[src/rtl/prescaled_updown_counter_pkg.sv]
`default_nettype none
// ============================================================================
// Module   : prescaled_counter_pkg
// Purpose  : Shared widths, direction encodings and next-count function for
//            the prescaled up/down counter (honours PRESCALED_COUNTER_SATURATE_EN).
// Revision : 1.0 - initial release
// ============================================================================
package prescaled_counter_pkg;

  localparam int N_DEF     = 8;
  localparam int PW_DEF    = 23;
  localparam int CNT_W_MAX = 32;

  localparam logic DIR_UP   = 1'b1;
  localparam logic DIR_DOWN = 1'b0;

  typedef struct packed {
    logic                 wrap;
    logic [CNT_W_MAX-1:0] q;
  } count_res_t;

  // Operands are zero-extended N-bit values; the result never exceeds
  // max(q, mod_max), so the caller can truncate back to N bits safely.
  function automatic count_res_t next_count(input logic [CNT_W_MAX-1:0] q,
                                            input logic                 up,
                                            input logic [CNT_W_MAX-1:0] mod_max);
    count_res_t r;
    r.wrap = 1'b0;
    r.q    = q;
    if (up == DIR_UP) begin
      if (q >= mod_max) begin
        r.wrap = 1'b1;
`ifdef PRESCALED_COUNTER_SATURATE_EN
        r.q    = q;
`else
        r.q    = '0;
`endif
      end else begin
        r.q = q + CNT_W_MAX'(1);
      end
    end else begin
      if (q == '0) begin
        r.wrap = 1'b1;
`ifdef PRESCALED_COUNTER_SATURATE_EN
        r.q    = '0;
`else
        r.q    = mod_max;
`endif
      end else begin
        r.q = q - CNT_W_MAX'(1);
      end
    end
    return r;
  endfunction

endpackage
`default_nettype wire

[src/rtl/prescaled_updown_counter_prescaler.sv]
`default_nettype none
// ============================================================================
// Module   : clk_en_prescaler
// Purpose  : Clock-enable prescaler; step is high once every div+1 enabled clocks.
// Revision : 1.0 - initial release
// ============================================================================
module clk_en_prescaler #(
  parameter int PW = 23
) (
  input  logic          clk,
  input  logic          reset_n,
  input  logic          en,
  input  logic          clr,
  input  logic [PW-1:0] div,
  output logic          step
);

  logic [PW-1:0] r_pcnt;
  logic          w_hit;

  // div is compared live: if it drops below r_pcnt the counter runs the full
  // PW-bit range and wraps before matching again.
  assign w_hit = (r_pcnt == div);
  assign step  = en & ~clr & w_hit;

  always_ff @(posedge clk or negedge reset_n) begin
    if (!reset_n) begin
      r_pcnt <= '0;
    end else if (clr) begin
      r_pcnt <= '0;
    end else if (en) begin
      r_pcnt <= w_hit ? '0 : r_pcnt + PW'(1);
    end
  end

endmodule
`default_nettype wire

[src/rtl/prescaled_updown_counter.sv]
`default_nettype none
// ============================================================================
// Module   : prescaled_updown_counter
// Purpose  : Up/down modulo counter stepped by a clock-enable prescaler.
//            Define PRESCALED_COUNTER_SATURATE_EN for saturating behaviour.
// Revision : 1.0 - initial release
// ============================================================================
module prescaled_updown_counter
  import prescaled_counter_pkg::*;
#(
  parameter int N  = N_DEF,
  parameter int PW = PW_DEF
) (
  input  logic          clk,
  input  logic          reset_n,
  input  logic          en,
  input  logic          clr,
  input  logic          load,
  input  logic [N-1:0]  load_val,
  input  logic          up,
  input  logic [PW-1:0] div,
  input  logic [N-1:0]  mod_max,
  output logic [N-1:0]  q,
  output logic          step_tick,
  output logic          wrap_tick,
  output logic          at_max,
  output logic          at_min
);

  logic [N-1:0] r_q;
  logic         r_step_tick;
  logic         r_wrap_tick;
  logic         w_step;
  count_res_t   w_res;
  logic [N-1:0] w_next_q;

  // load restarts the prescale period just like clr does.
  clk_en_prescaler #(
    .PW (PW)
  ) u_prescaler (
    .clk     (clk),
    .reset_n (reset_n),
    .en      (en),
    .clr     (clr | load),
    .div     (div),
    .step    (w_step)
  );

  assign w_res    = next_count(CNT_W_MAX'(r_q), up, CNT_W_MAX'(mod_max));
  assign w_next_q = w_res.q[N-1:0];

  generate
    if (N < CNT_W_MAX) begin : g_hi_pad
      logic w_unused_hi;
      assign w_unused_hi = ^w_res.q[CNT_W_MAX-1:N];
    end
  endgenerate

  always_ff @(posedge clk or negedge reset_n) begin
    if (!reset_n) begin
      r_q         <= '0;
      r_step_tick <= 1'b0;
      r_wrap_tick <= 1'b0;
    end else if (clr) begin
      r_q         <= '0;
      r_step_tick <= 1'b0;
      r_wrap_tick <= 1'b0;
    end else if (load) begin
      r_q         <= load_val;
      r_step_tick <= 1'b0;
      r_wrap_tick <= 1'b0;
    end else if (w_step) begin
      r_q         <= w_next_q;
      r_step_tick <= 1'b1;
      r_wrap_tick <= w_res.wrap;
    end else begin
      r_step_tick <= 1'b0;
      r_wrap_tick <= 1'b0;
    end
  end

  assign q         = r_q;
  assign step_tick = r_step_tick;
  assign wrap_tick = r_wrap_tick;
  assign at_max    = (r_q == mod_max);
  assign at_min    = (r_q == '0);

endmodule
`default_nettype wire
[config.mk]
export PLATFORM = ihp-sg13g2
export DESIGN_NAME = prescaled_updown_counter
export DESIGN_NICKNAME = d
export VERILOG_FILES = /design/src/rtl/prescaled_updown_counter_pkg.sv /design/src/rtl/prescaled_updown_counter_prescaler.sv /design/src/rtl/prescaled_updown_counter.sv
export SDC_FILE = /design/constraint.sdc
export NUM_CORES = 1
export LEC_CHECK = 0
export BUFFER_PORTS_ARGS = -buffer_cell sg13g2_buf_4
export CAP_MARGIN = 20
export CELL_PAD_IN_SITES_DETAIL_PLACEMENT = 2
export CELL_PAD_IN_SITES_GLOBAL_PLACEMENT = 2
export CORE_MARGIN = 25
export CORE_UTILIZATION = 40
export CTS_CLUSTER_SIZE = 4
export DETAILED_ROUTE_END_ITERATION = 12
export PLACE_DENSITY = 0.91
export SKIP_CTS_REPAIR_TIMING = 1
export SLEW_MARGIN = 15
export SYNTH_ARGS = -nofsm -noshare
export SYNTH_HDL_FRONTEND = slang
export SYNTH_HIERARCHICAL = 1
export SYNTH_SLANG_ARGS = --single-unit
[constraint.sdc]
create_clock -name clk -period 4.9 [get_ports clk]
set_clock_uncertainty 0.15 [all_clocks]
set_input_delay 0.245 -clock clk [delete_from_list [all_inputs] [get_ports clk]]
set_output_delay 0.245 -clock clk [all_outputs]
set_load 0.02 [all_outputs]
==> results of run 1 <==
## final timing paths
path	to	slack [ps]
worst max-delay path	q[1]	2490
max in group asynchronous	u_prescaler/r_pcnt[0]	3850
worst max register to register	q[1]	2490
min in group asynchronous	u_prescaler/r_pcnt[16]	70
worst min register to register	u_prescaler/r_pcnt[22]	210
worst min-delay path	q[6]	60
## placed cells by master (no fill, tap or decap), types with 6 or more instances in the layout
cell	instances
nor3_1	16
nand2_1	31
a21o_1	11
nor4_1	7
a21oi_1	14
nand4_1	17
nor2b_1	6
buf_1	27
nand2b_1	21
o21ai_1	21
dfrbpq_1	33
nor2_1	17
xor2_1	34
a221oi_1	11
nor3_2	14
xnor2_1	16
nand3_1	11
buf_4	65
and4_1	8
and2_1	11
inv_1	21
## per-stage QoR
step           worst slack, ps  power [mW]
4_1_cts                   2487      0.6211
3_5_place_dp              2487      0.4804
2_1_floorplan             2974      0.4342
3_3_place_gp              2613      0.4776
5_1_grt                   2238      0.6433
6_report                  2495      0.6173
## layout make-up
| cell class | count | area [sq um] | share of cell area |
|---|---|---|---|
| clock buffer | 9 | 130.6 | 0.02116 |
| clock inverter | 7 | 38.10 | 0.006171 |
| inverter | 14 | 76.20 | 0.01234 |
| multi-input combinational | 297 | 3304 | 0.5351 |
| sequential | 33 | 1617 | 0.2618 |
| timing repair buffer | 83 | 1009 | 0.1634 |
## sequential cells by signal, indices dropped and copies added, names as in the netlist
name	cells
step_tick	1
wrap_tick	1
u_prescaler/r_pcnt	23
q	8
## routing by layer
| metal | global-route usage | wire length, um | vias up |
|---|---|---|---|
| Metal1 | - | - | 1479 |
| Metal2 | 0.1958 | 7944 | 1399 |
| Metal3 | 0.1072 | 5921 | 47 |
| Metal4 | 0 | 312 | 0 |
| Metal5 | 0 | 0 | - |
## critical path: cells and delay by family (launching register included)
family | cells | cell delay, ps
xor+xnor | 1 | 140
compound gates | 2 | 140
buf+inv | 1 | 250
simple gates | 5 | 1350
flops | 1 | 250
## kinds of logic after synthesis
family / share of synthesized area
buffers and inverters: 0.06257
flip-flops: 0.3080
AO/OA/AOI/OAI: 0.1279
XOR/XNOR: 0.1383
AND/OR/NAND/NOR: 0.3598
multiplexers: 0.003457
## power groups by stage
| stage | registers (mW) | clock network (mW) | logic, mW |
|---|---|---|---|
| 3_3_place_gp | 0.378 | 0 | 0.0996 |
| 4_1_cts | 0.374 | 0.145 | 0.103 |
| 6_report | 0.374 | 0.141 | 0.102 |
| 3_5_place_dp | 0.378 | 0 | 0.102 |
| 5_1_grt | 0.374 | 0.157 | 0.112 |
| 2_1_floorplan | 0.379 | 0 | 0.0552 |
==> impl_metrics.tcl, run 1 <==
set metrics [dict create \
    overflow 0 \
    dp_hpwl_um 11490 \
    worstSetupStartpoint "u_prescaler/r_pcnt[4]" \
    synth.area.top_cells "dfrbpq_1 31%, xor2_1 9.4%, xnor2_1 4.4%, nor3_2 4.4%, nand2_1 4.3%" \
    dp_cells 427 \
    worst_pin_slew_ps 421.6 \
    num_vias 2925 \
    grt_max_degree 9 \
    start_util 0.4209 \
    cp_cell_sequence "xor2_1 > nor4_2 > nand4_1 > nor3_1 > inv_1 > nor2_1 > o21ai_1 > o21ai_1 > nand2b_1" \
    drt-initial-drc-count 156 \
    cts_tree "done" \
    swShare 0.2079 \
    synth.net_count 407 \
    p_comb_frac 0.166 \
    synth_ff_type "dfrbpq_1" \
    critPathRequiredTime_ps 4850 \
    yosysMostFrequentCell "xor2_1" \
    h-tree-depth 3 \
    cp.arrival_ps 2350 \
    yosysWarnings 4 \
    rsz0062_at_grt "no" \
    synth_cell_type_count 33 \
    r2r-start "u_prescaler/r_pcnt[4]" \
    slowest_delay_ps 450 \
    power_frac_seq 0.605 \
    core_sq_mm 0.01247 \
    synth_common_cells "34 x xor2_1, 33 x dfrbpq_1, 31 x nand2_1" \
    final.period_utilization 0.4909 \
    crit_top_cell "o21ai_1" \
    powerDensity_mw_per_mm2 99.97 \
    hold_viol 0 \
    stdcell_count 443 \
    syn_to_final_growth_pct 17.63 \
    wire_per_inst_um 32.00 \
    status "complete, no violations" \
    crit_slowest_cell "nor3_1" \
    antennaDiodeCount 0 \
    fin_tns_setup_ps 0 \
    maxSlewViolCount 0 \
    row_count 29 \
    end_kind "flip-flop" \
    drc 0 \
    holdPathStages 3 \
    drive_gt1_frac 0.2009 \
    hp-start "load_val[6]" \
    postSynthAreaPerCell_sq_um 14.50 \
    cts_buffer_depth 2 \
    synth_top_area_cell "dfrbpq_1" \
    internal_power_mw 0.4885 \
    routed_wl_um 14180 \
    die_area_sq_mm 0.02708 \
    ys_seq_elements 33 \
    seq_area_frac_synth 0.3080 \
    grt_pass1_wl_um 22180 \
    power.share.clock 0.229 \
    first_global_vias 3166 \
    syn_inst 362 \
    fmax_mhz 415.8 \
    gp_congestion 0.5391 \
    setup_violations 0 \
    fill_cells 848 \
    ios 57 \
    antenna_found_initial 0 \
    drv_cap 0 \
    detail-route-antenna-nets 0 \
    io_buffers 56 \
    tap-cell-count 0 \
    crit_type "flip-flop to flip-flop" \
    worstHoldPathType "input pin to flip-flop" \
    die_h_um 164.6 \
    peakVddDrop_mv 1.199 \
    design_area_sq_mm 0.006174 \
    place_area_sq_mm 0.006006 \
    switchingPower_mw 0.1283 \
    p_leak_nw 411.1 \
    clkLatencyLatePin_ps 220 \
    netlist_area_sq_mm 0.005249 \
    max_slew_margin 0.8319 \
    cts_root_buffer "buf_4" \
    rr_worst_depth 9 \
    cts_sinks 33 \
    grtUsageTotal 0.07324 \
    crit_path_start_kind "flip-flop" \
    synth_top_cell_area_share 0.3080 \
    final_nets 483 \
    die_w_um 164.6 \
    critPathMaxFanout 7 \
    fin_util 0.4951 \
    dr.pass1.iters 4 \
    drv_fanout 0 \
    path_clk_slew_ps 40 \
    hold-worst-slack_ps 61.07 \
    min_period_ps 2405 \
    cts_buffers 9 \
    vias_per_cell 6.603 \
]
Note: power is estimated with default switching activity, not from simulation.
==> run 2, diff against run 1 <==
--- a/config.mk
+++ b/config.mk
@@ -5,15 +5,16 @@
 export SDC_FILE = /design/constraint.sdc
 export NUM_CORES = 1
 export LEC_CHECK = 0
+export ABC_AREA = 1
 export BUFFER_PORTS_ARGS = -buffer_cell sg13g2_buf_4
 export CAP_MARGIN = 20
 export CELL_PAD_IN_SITES_DETAIL_PLACEMENT = 2
 export CELL_PAD_IN_SITES_GLOBAL_PLACEMENT = 2
 export CORE_MARGIN = 25
-export CORE_UTILIZATION = 40
+export CORE_UTILIZATION = 30
 export CTS_CLUSTER_SIZE = 4
 export DETAILED_ROUTE_END_ITERATION = 12
-export PLACE_DENSITY = 0.91
+export PLACE_DENSITY = 0.8
 export SKIP_CTS_REPAIR_TIMING = 1
 export SLEW_MARGIN = 15
 export SYNTH_ARGS = -nofsm -noshare
==> constraint.sdc (replaced) <==
create_clock -name clk -period 1.97 [get_ports clk]
set_clock_uncertainty 0.15 [all_clocks]
set_input_delay 0.0985 -clock clk [delete_from_list [all_inputs] [get_ports clk]]
set_output_delay 0.0985 -clock clk [all_outputs]
set_load 0.02 [all_outputs]
==> impl_metrics.tcl, run 2 <==
set metrics [dict create \
    critPathRequiredTime_ps 1930 \
    dr.pass1.iters 4 \
    cts_buffer_depth 2 \
    gp_congestion 0.4932 \
    hold-worst-slack_ps -5.850 \
    drv_fanout 0 \
    path_clk_slew_ps 40 \
    crit_slowest_cell "dfrbpq_1" \
    fmax_mhz 585.0 \
    rsz0062_at_grt "no" \
    wire_per_inst_um 25.35 \
    overflow 0 \
    holdPathStages 5 \
    synth_cell_type_count 22 \
    worst_pin_slew_ps 355.8 \
    cp.arrival_ps 1670 \
    powerDensity_mw_per_mm2 278.9 \
    routed_wl_um 11640 \
    synth_ff_type "dfrbpq_1" \
    final_cell_mix "108 x nand2_1, 65 x buf_4, 59 x inv_1, 38 x nand3_1, 33 x dfrbpq_1" \
    crit_buf_inv 3 \
    cts_sinks 33 \
    max_slew_margin 0.8581 \
    io_buffers 56 \
    vias_per_cell 5.492 \
    critPathMaxFanout 5 \
    synth_common_cells "108 x nand2_1, 52 x inv_1, 38 x nand3_1" \
    fin_tns_setup_ps 0 \
    drive_gt1_frac 0.1765 \
    crit_family "simple AND/OR/NAND/NOR gates" \
    ys_seq_elements 33 \
    final_nets 499 \
    slowest_delay_ps 230 \
    dp_hpwl_um 9636 \
    crit_top_cell "nand2_1" \
    drt-initial-drc-count 94 \
    cp_cell_sequence "inv_1 > nand2_1 > nand3_1 > nor2_1 > nand3_1 > nor3_2 > nand2_1 > nor2b_1 > nor2b_1 > inv_2 > buf_1 > o21ai_1 > nand2_1 > nand2_1" \
    start_util 0.3141 \
    drv_cap 0 \
    die_h_um 171.8 \
    die_w_um 171.8 \
    crit_path_start_kind "flip-flop" \
    tap-cell-count 0 \
    core_sq_mm 0.01417 \
    end_kind "flip-flop" \
    die_area_sq_mm 0.02952 \
    p_leak_nw 548.5 \
    p_total_mw 1.566 \
    status "finished, violations left" \
    setup_violations 0 \
    synth.area.top_cells "dfrbpq_1 36%, nand2_1 18%, xnor2_1 7.8%, nand3_1 7.7%, inv_1 6.4%" \
    antennaDiodeCount 0 \
    rr_worst_depth 14 \
    peakVddDrop_mv 5.145 \
    top_register "u_prescaler/r_pcnt" \
    dp_cells 437 \
    drc 0 \
    syn_inst 372 \
    r2r_end "q[4]" \
    cts_root_buffer "buf_4" \
    num_vias 2521 \
    yosysMostFrequentCell "nand2_1" \
    place_area_sq_mm 0.005331 \
    hp-start "load_val[1]" \
    largest_reg_flops 23 \
    synth_top_area_cell "dfrbpq_1" \
    postSynthAreaPerCell_sq_um 11.97 \
    crit_type "flip-flop to flip-flop" \
    seq_area_frac_synth 0.3631 \
    ios 57 \
    detail-route-antenna-nets 0 \
    cts_tree "done" \
    synth_top_cell_area_share 0.3631 \
    min_period_ps 1709 \
    stdcell_count 459 \
    netlist_area_sq_mm 0.004453 \
    clkLatencyLatePin_ps 230 \
    first_global_vias 2789 \
    grt_max_degree 9 \
    maxSlewViolCount 0 \
    cts_buffers 9 \
    syn_to_final_growth_pct 26.12 \
    hold_end "q[1]" \
    crit_cells 14 \
    yosysWarnings 4 \
    h-tree-depth 3 \
    design_area_sq_mm 0.005616 \
    final.period_utilization 0.8677 \
    failed_checks "negative hold slack" \
    hold_viol 1 \
    r2r-start "u_prescaler/r_pcnt[4]" \
    worstHoldPathType "input pin to flip-flop" \
    synth.net_count 417 \
    grtUsageTotal 0.05580 \
    layout_commonest_cell "nand2_1" \
    antenna_found_initial 0 \
    grt_pass1_wl_um 18420 \
    r2r_slack_ps 260 \
    row_count 31 \
]
[run 2: cell count changes after synthesis, moves of 9 or more]
cell      delta
nand3_1     +27
a21o_1      -11
nor2_1      +11
inv_1       +38
nand2_1     +77
nand4_1     -12
xor2_1      -29
and2_1       -9
a221oi_1    -11
nor3_2      -12
nand2b_1    -18
[run 2: report_power, final]
group	switching (mW)	internal, mW	total (mW)
Combinational	0.134	0.118	0.252
Sequential	0.0225	0.934	0.957
Clock	0.179	0.178	0.357
[run 2: final cells by class]
cell class	instances	area, sq um
timing repair buffer	73	990.7
clock buffer	9	130.6
fill	1010	8559
inverter	55	304.8
sequential	33	1617
clock inverter	7	38.10
multi-input combinational	282	2535
[run 2: worst max path at each step]
stage | start | to
floorplan | q[1] | q[2]
global route | u_prescaler/r_pcnt[19] | q[3]
global placement | u_prescaler/r_pcnt[15] | q[7]
detailed placement | u_prescaler/r_pcnt[15] | q[4]
CTS | u_prescaler/r_pcnt[4] | q[4]
finish | u_prescaler/r_pcnt[4] | q[4]
[run 2: tightest hold or removal path, cell delays in order]
cell and delay (ps):
buf_4 60, inv_1 40, o21ai_1 60, nand2_1 40, nand2_1 40
[run 2: logic make-up (layout without fill, tap and decap cells)]
family	count (synthesis)	count (layout)	synth area share
AOI/OAI and AO/OA	35	35	0.07131
DFF	33	33	0.3631
buffers and inverters	57	144	0.07172
xor gates and xnor gates	29	29	0.09454
and+or+nand+nor	218	218	0.3993
[run 2: layer usage]
metal,wire (um),vias up,share of wire,global-route usage
Metal1,-,1364,-,-
Metal2,6762,1149,0.58,0.1450
Metal3,4813,8,0.41,0.08481
Metal4,60,0,0.0052,0
Metal5,0,-,0,0
[run 2: per-stage QoR]
| stage | utilization | worst slack [ps] |
|---|---|---|
| after floorplan | - | 576.7 |
| after global placement | 0.3761 | 269.9 |
| after detailed placement | 0.3761 | 193.4 |
| after CTS | 0.3880 | 164.0 |
| after global routing | 0.3962 | 58.39 |
| final | 0.3962 | 260.6 |
==> run 3, diff against run 2 <==
--- a/config.mk
+++ b/config.mk
@@ -5,13 +5,12 @@
 export SDC_FILE = /design/constraint.sdc
 export NUM_CORES = 1
 export LEC_CHECK = 0
-export ABC_AREA = 1
 export BUFFER_PORTS_ARGS = -buffer_cell sg13g2_buf_4
 export CAP_MARGIN = 20
 export CELL_PAD_IN_SITES_DETAIL_PLACEMENT = 2
 export CELL_PAD_IN_SITES_GLOBAL_PLACEMENT = 2
 export CORE_MARGIN = 25
-export CORE_UTILIZATION = 30
+export CORE_UTILIZATION = 33
 export CTS_CLUSTER_SIZE = 4
 export DETAILED_ROUTE_END_ITERATION = 12
 export PLACE_DENSITY = 0.8
==> impl_metrics.tcl, run 3 (same netlist as run 1, synthesis figures left out) <==
set metrics [dict create \
    design_area_sq_mm 0.006485 \
    critPathMaxFanout 7 \
    fill_cells 1044 \
    peakVddDrop_mv 5.007 \
    hold_viol 0 \
    routed.top_layer "Metal4" \
    final_nets 506 \
    first_global_vias 3280 \
    die_w_um 176.1 \
    grt_pass1_wl_um 23160 \
    gp_congestion 0.5193 \
    dr.pass1.iters 4 \
    power.share.clock 0.235 \
    ios 57 \
    setup_violations 0 \
    min_period_ps 1861 \
    maxSlewViolCount 0 \
    crit_slowest_cell "dfrbpq_1" \
    wl_metal2_um 8073 \
    wl_metal3_um 6148 \
    end_kind "flip-flop" \
    multi_input_area_sq_mm 0.003358 \
    wire_per_inst_um 32.02 \
    r2r_end "q[7]" \
    cp.arrival_ps 1810 \
    drv_fanout 0 \
    swShare 0.2140 \
    drv_cap 0 \
    core_sq_mm 0.01515 \
    worst_pin_slew_ps 400.2 \
    cp-endpoint "q[7]" \
    row_count 32 \
    syn_to_final_growth_pct 23.54 \
    grtUsageTotal 0.06530 \
    final.period_utilization 0.9447 \
    layout_commonest_cell "buf_4" \
    slowest_delay_ps 210 \
    crit_top_cell "a21oi_1" \
    top_register "u_prescaler/r_pcnt" \
    r2r_slack_ps 110 \
    p_leak_nw 561.8 \
    path_clk_slew_ps 40 \
    cts_root_buffer "buf_4" \
    internal_power_mw 1.223 \
    crit_path_start_kind "flip-flop" \
    cts_tree "done" \
    tap-cell-count 0 \
    power_frac_seq 0.598 \
    place_area_sq_mm 0.006082 \
    die_h_um 176.1 \
    detail-route-antenna-nets 0 \
    fmax_mhz 537.4 \
    status "complete, no violations" \
    routed_wl_um 14920 \
    regArea_sq_mm 0.001626 \
    cts_buffers 9 \
    drive_gt1_frac 0.2318 \
    num_vias 3088 \
    worstSetupStartpoint "u_prescaler/r_pcnt[0]" \
    start_util 0.3464 \
    powerDensity_mw_per_mm2 240.0 \
    critPathRequiredTime_ps 1920 \
    cp_cell_sequence "xor2_1 > nor4_2 > nand4_1 > buf_2 > nor3_2 > buf_8 > inv_2 > a21o_1 > a21oi_1 > and2_1 > a21oi_1 > o21ai_1" \
    drt-initial-drc-count 157 \
    p_comb_frac 0.167 \
    worstHoldPathType "input pin to flip-flop" \
    r2r-start "u_prescaler/r_pcnt[0]" \
    clkLatencyLatePin_ps 230 \
    cts_buffer_depth 2 \
    vias_per_cell 6.627 \
    crit_type "flip-flop to flip-flop" \
    p_total_mw 1.556 \
    rr_worst_depth 12 \
    antenna_found_initial 0 \
    io_buffers 56 \
    max_slew_margin 0.8404 \
    drc 0 \
    antennaDiodeCount 0 \
    switchingPower_mw 0.3329 \
    metal4_length_um 700 \
    largest_reg_flops 23 \
    overflow 0 \
    cts_sinks 33 \
    h-tree-depth 3 \
    die_area_sq_mm 0.03102 \
    grt_max_degree 9 \
    dp_hpwl_um 11980 \
    final_cell_mix "65 x buf_4, 39 x buf_1, 34 x xor2_1, 30 x nand2_1, 28 x dfrbpq_1" \
]
-- run 3: power groups by stage --
stage	Clock [mW]	Combinational [mW]	Sequential, mW
after floorplan	0	0.137	0.943
after global placement	0	0.248	0.941
after detailed placement	0	0.252	0.941
after CTS	0.372	0.253	0.930
after global routing	0.409	0.288	0.930
final	0.366	0.260	0.930
-- run 3: area by class of cell --
class / count / share of cell area
multi-input combinational: 297 / 0.5179
clock buffer: 9 / 0.02015
timing repair buffer: 106 / 0.1933
clock inverter: 7 / 0.005876
sequential: 33 / 0.2507
inverter: 14 / 0.01203
-- run 3: metrics by stage --
| stage | setup TNS, ps | util | hold slack (ps) | instances | setup WS (ps) |
|---|---|---|---|---|---|
| after floorplan | 0 | - | 45.51 | 362 | 55.57 |
| after global placement | 0 | 0.4013 | 94.97 | 437 | 119.7 |
| after detailed placement | 0 | 0.4013 | 98.13 | 437 | 15.76 |
| after CTS | -630.4 | 0.4125 | -148.5 | 453 | -126.1 |
| after global routing | -17.86 | 0.4279 | 2.133 | 466 | -14.89 |
| final | 0 | 0.4279 | 2.205 | 466 | 109.0 |
-- run 3: how the worst min path moves through the flow --
| stage | start | end | cells after the start |
|---|---|---|---|
| floorplan | reset_n | q[0] | 0 |
| global placement | clr | q[6] | 2 |
| detailed placement | clr | q[6] | 2 |
| CTS | clr | q[6] | 2 |
| global route | load_val[5] | q[5] | 4 |
| finish | load_val[5] | q[5] | 4 |
-- run 3: critical path, delay by kind of cell, from the launching register on --
| family | cells | cell delay (ps) |
|---|---|---|
| AND/OR/NAND/NOR | 4 | 600 |
| buffers and inverters | 3 | 300 |
| AO/OA/AOI/OAI | 4 | 340 |
| XOR/XNOR | 1 | 120 |
| flip-flops | 1 | 210 |
-- run 3: per-layer routing --
metal	global-route usage	vias to the layer above
Metal4	0.0004317	0
Metal5	0	-
Metal2	0.1763	1473
Metal3	0.09390	96
Metal1	-	1519
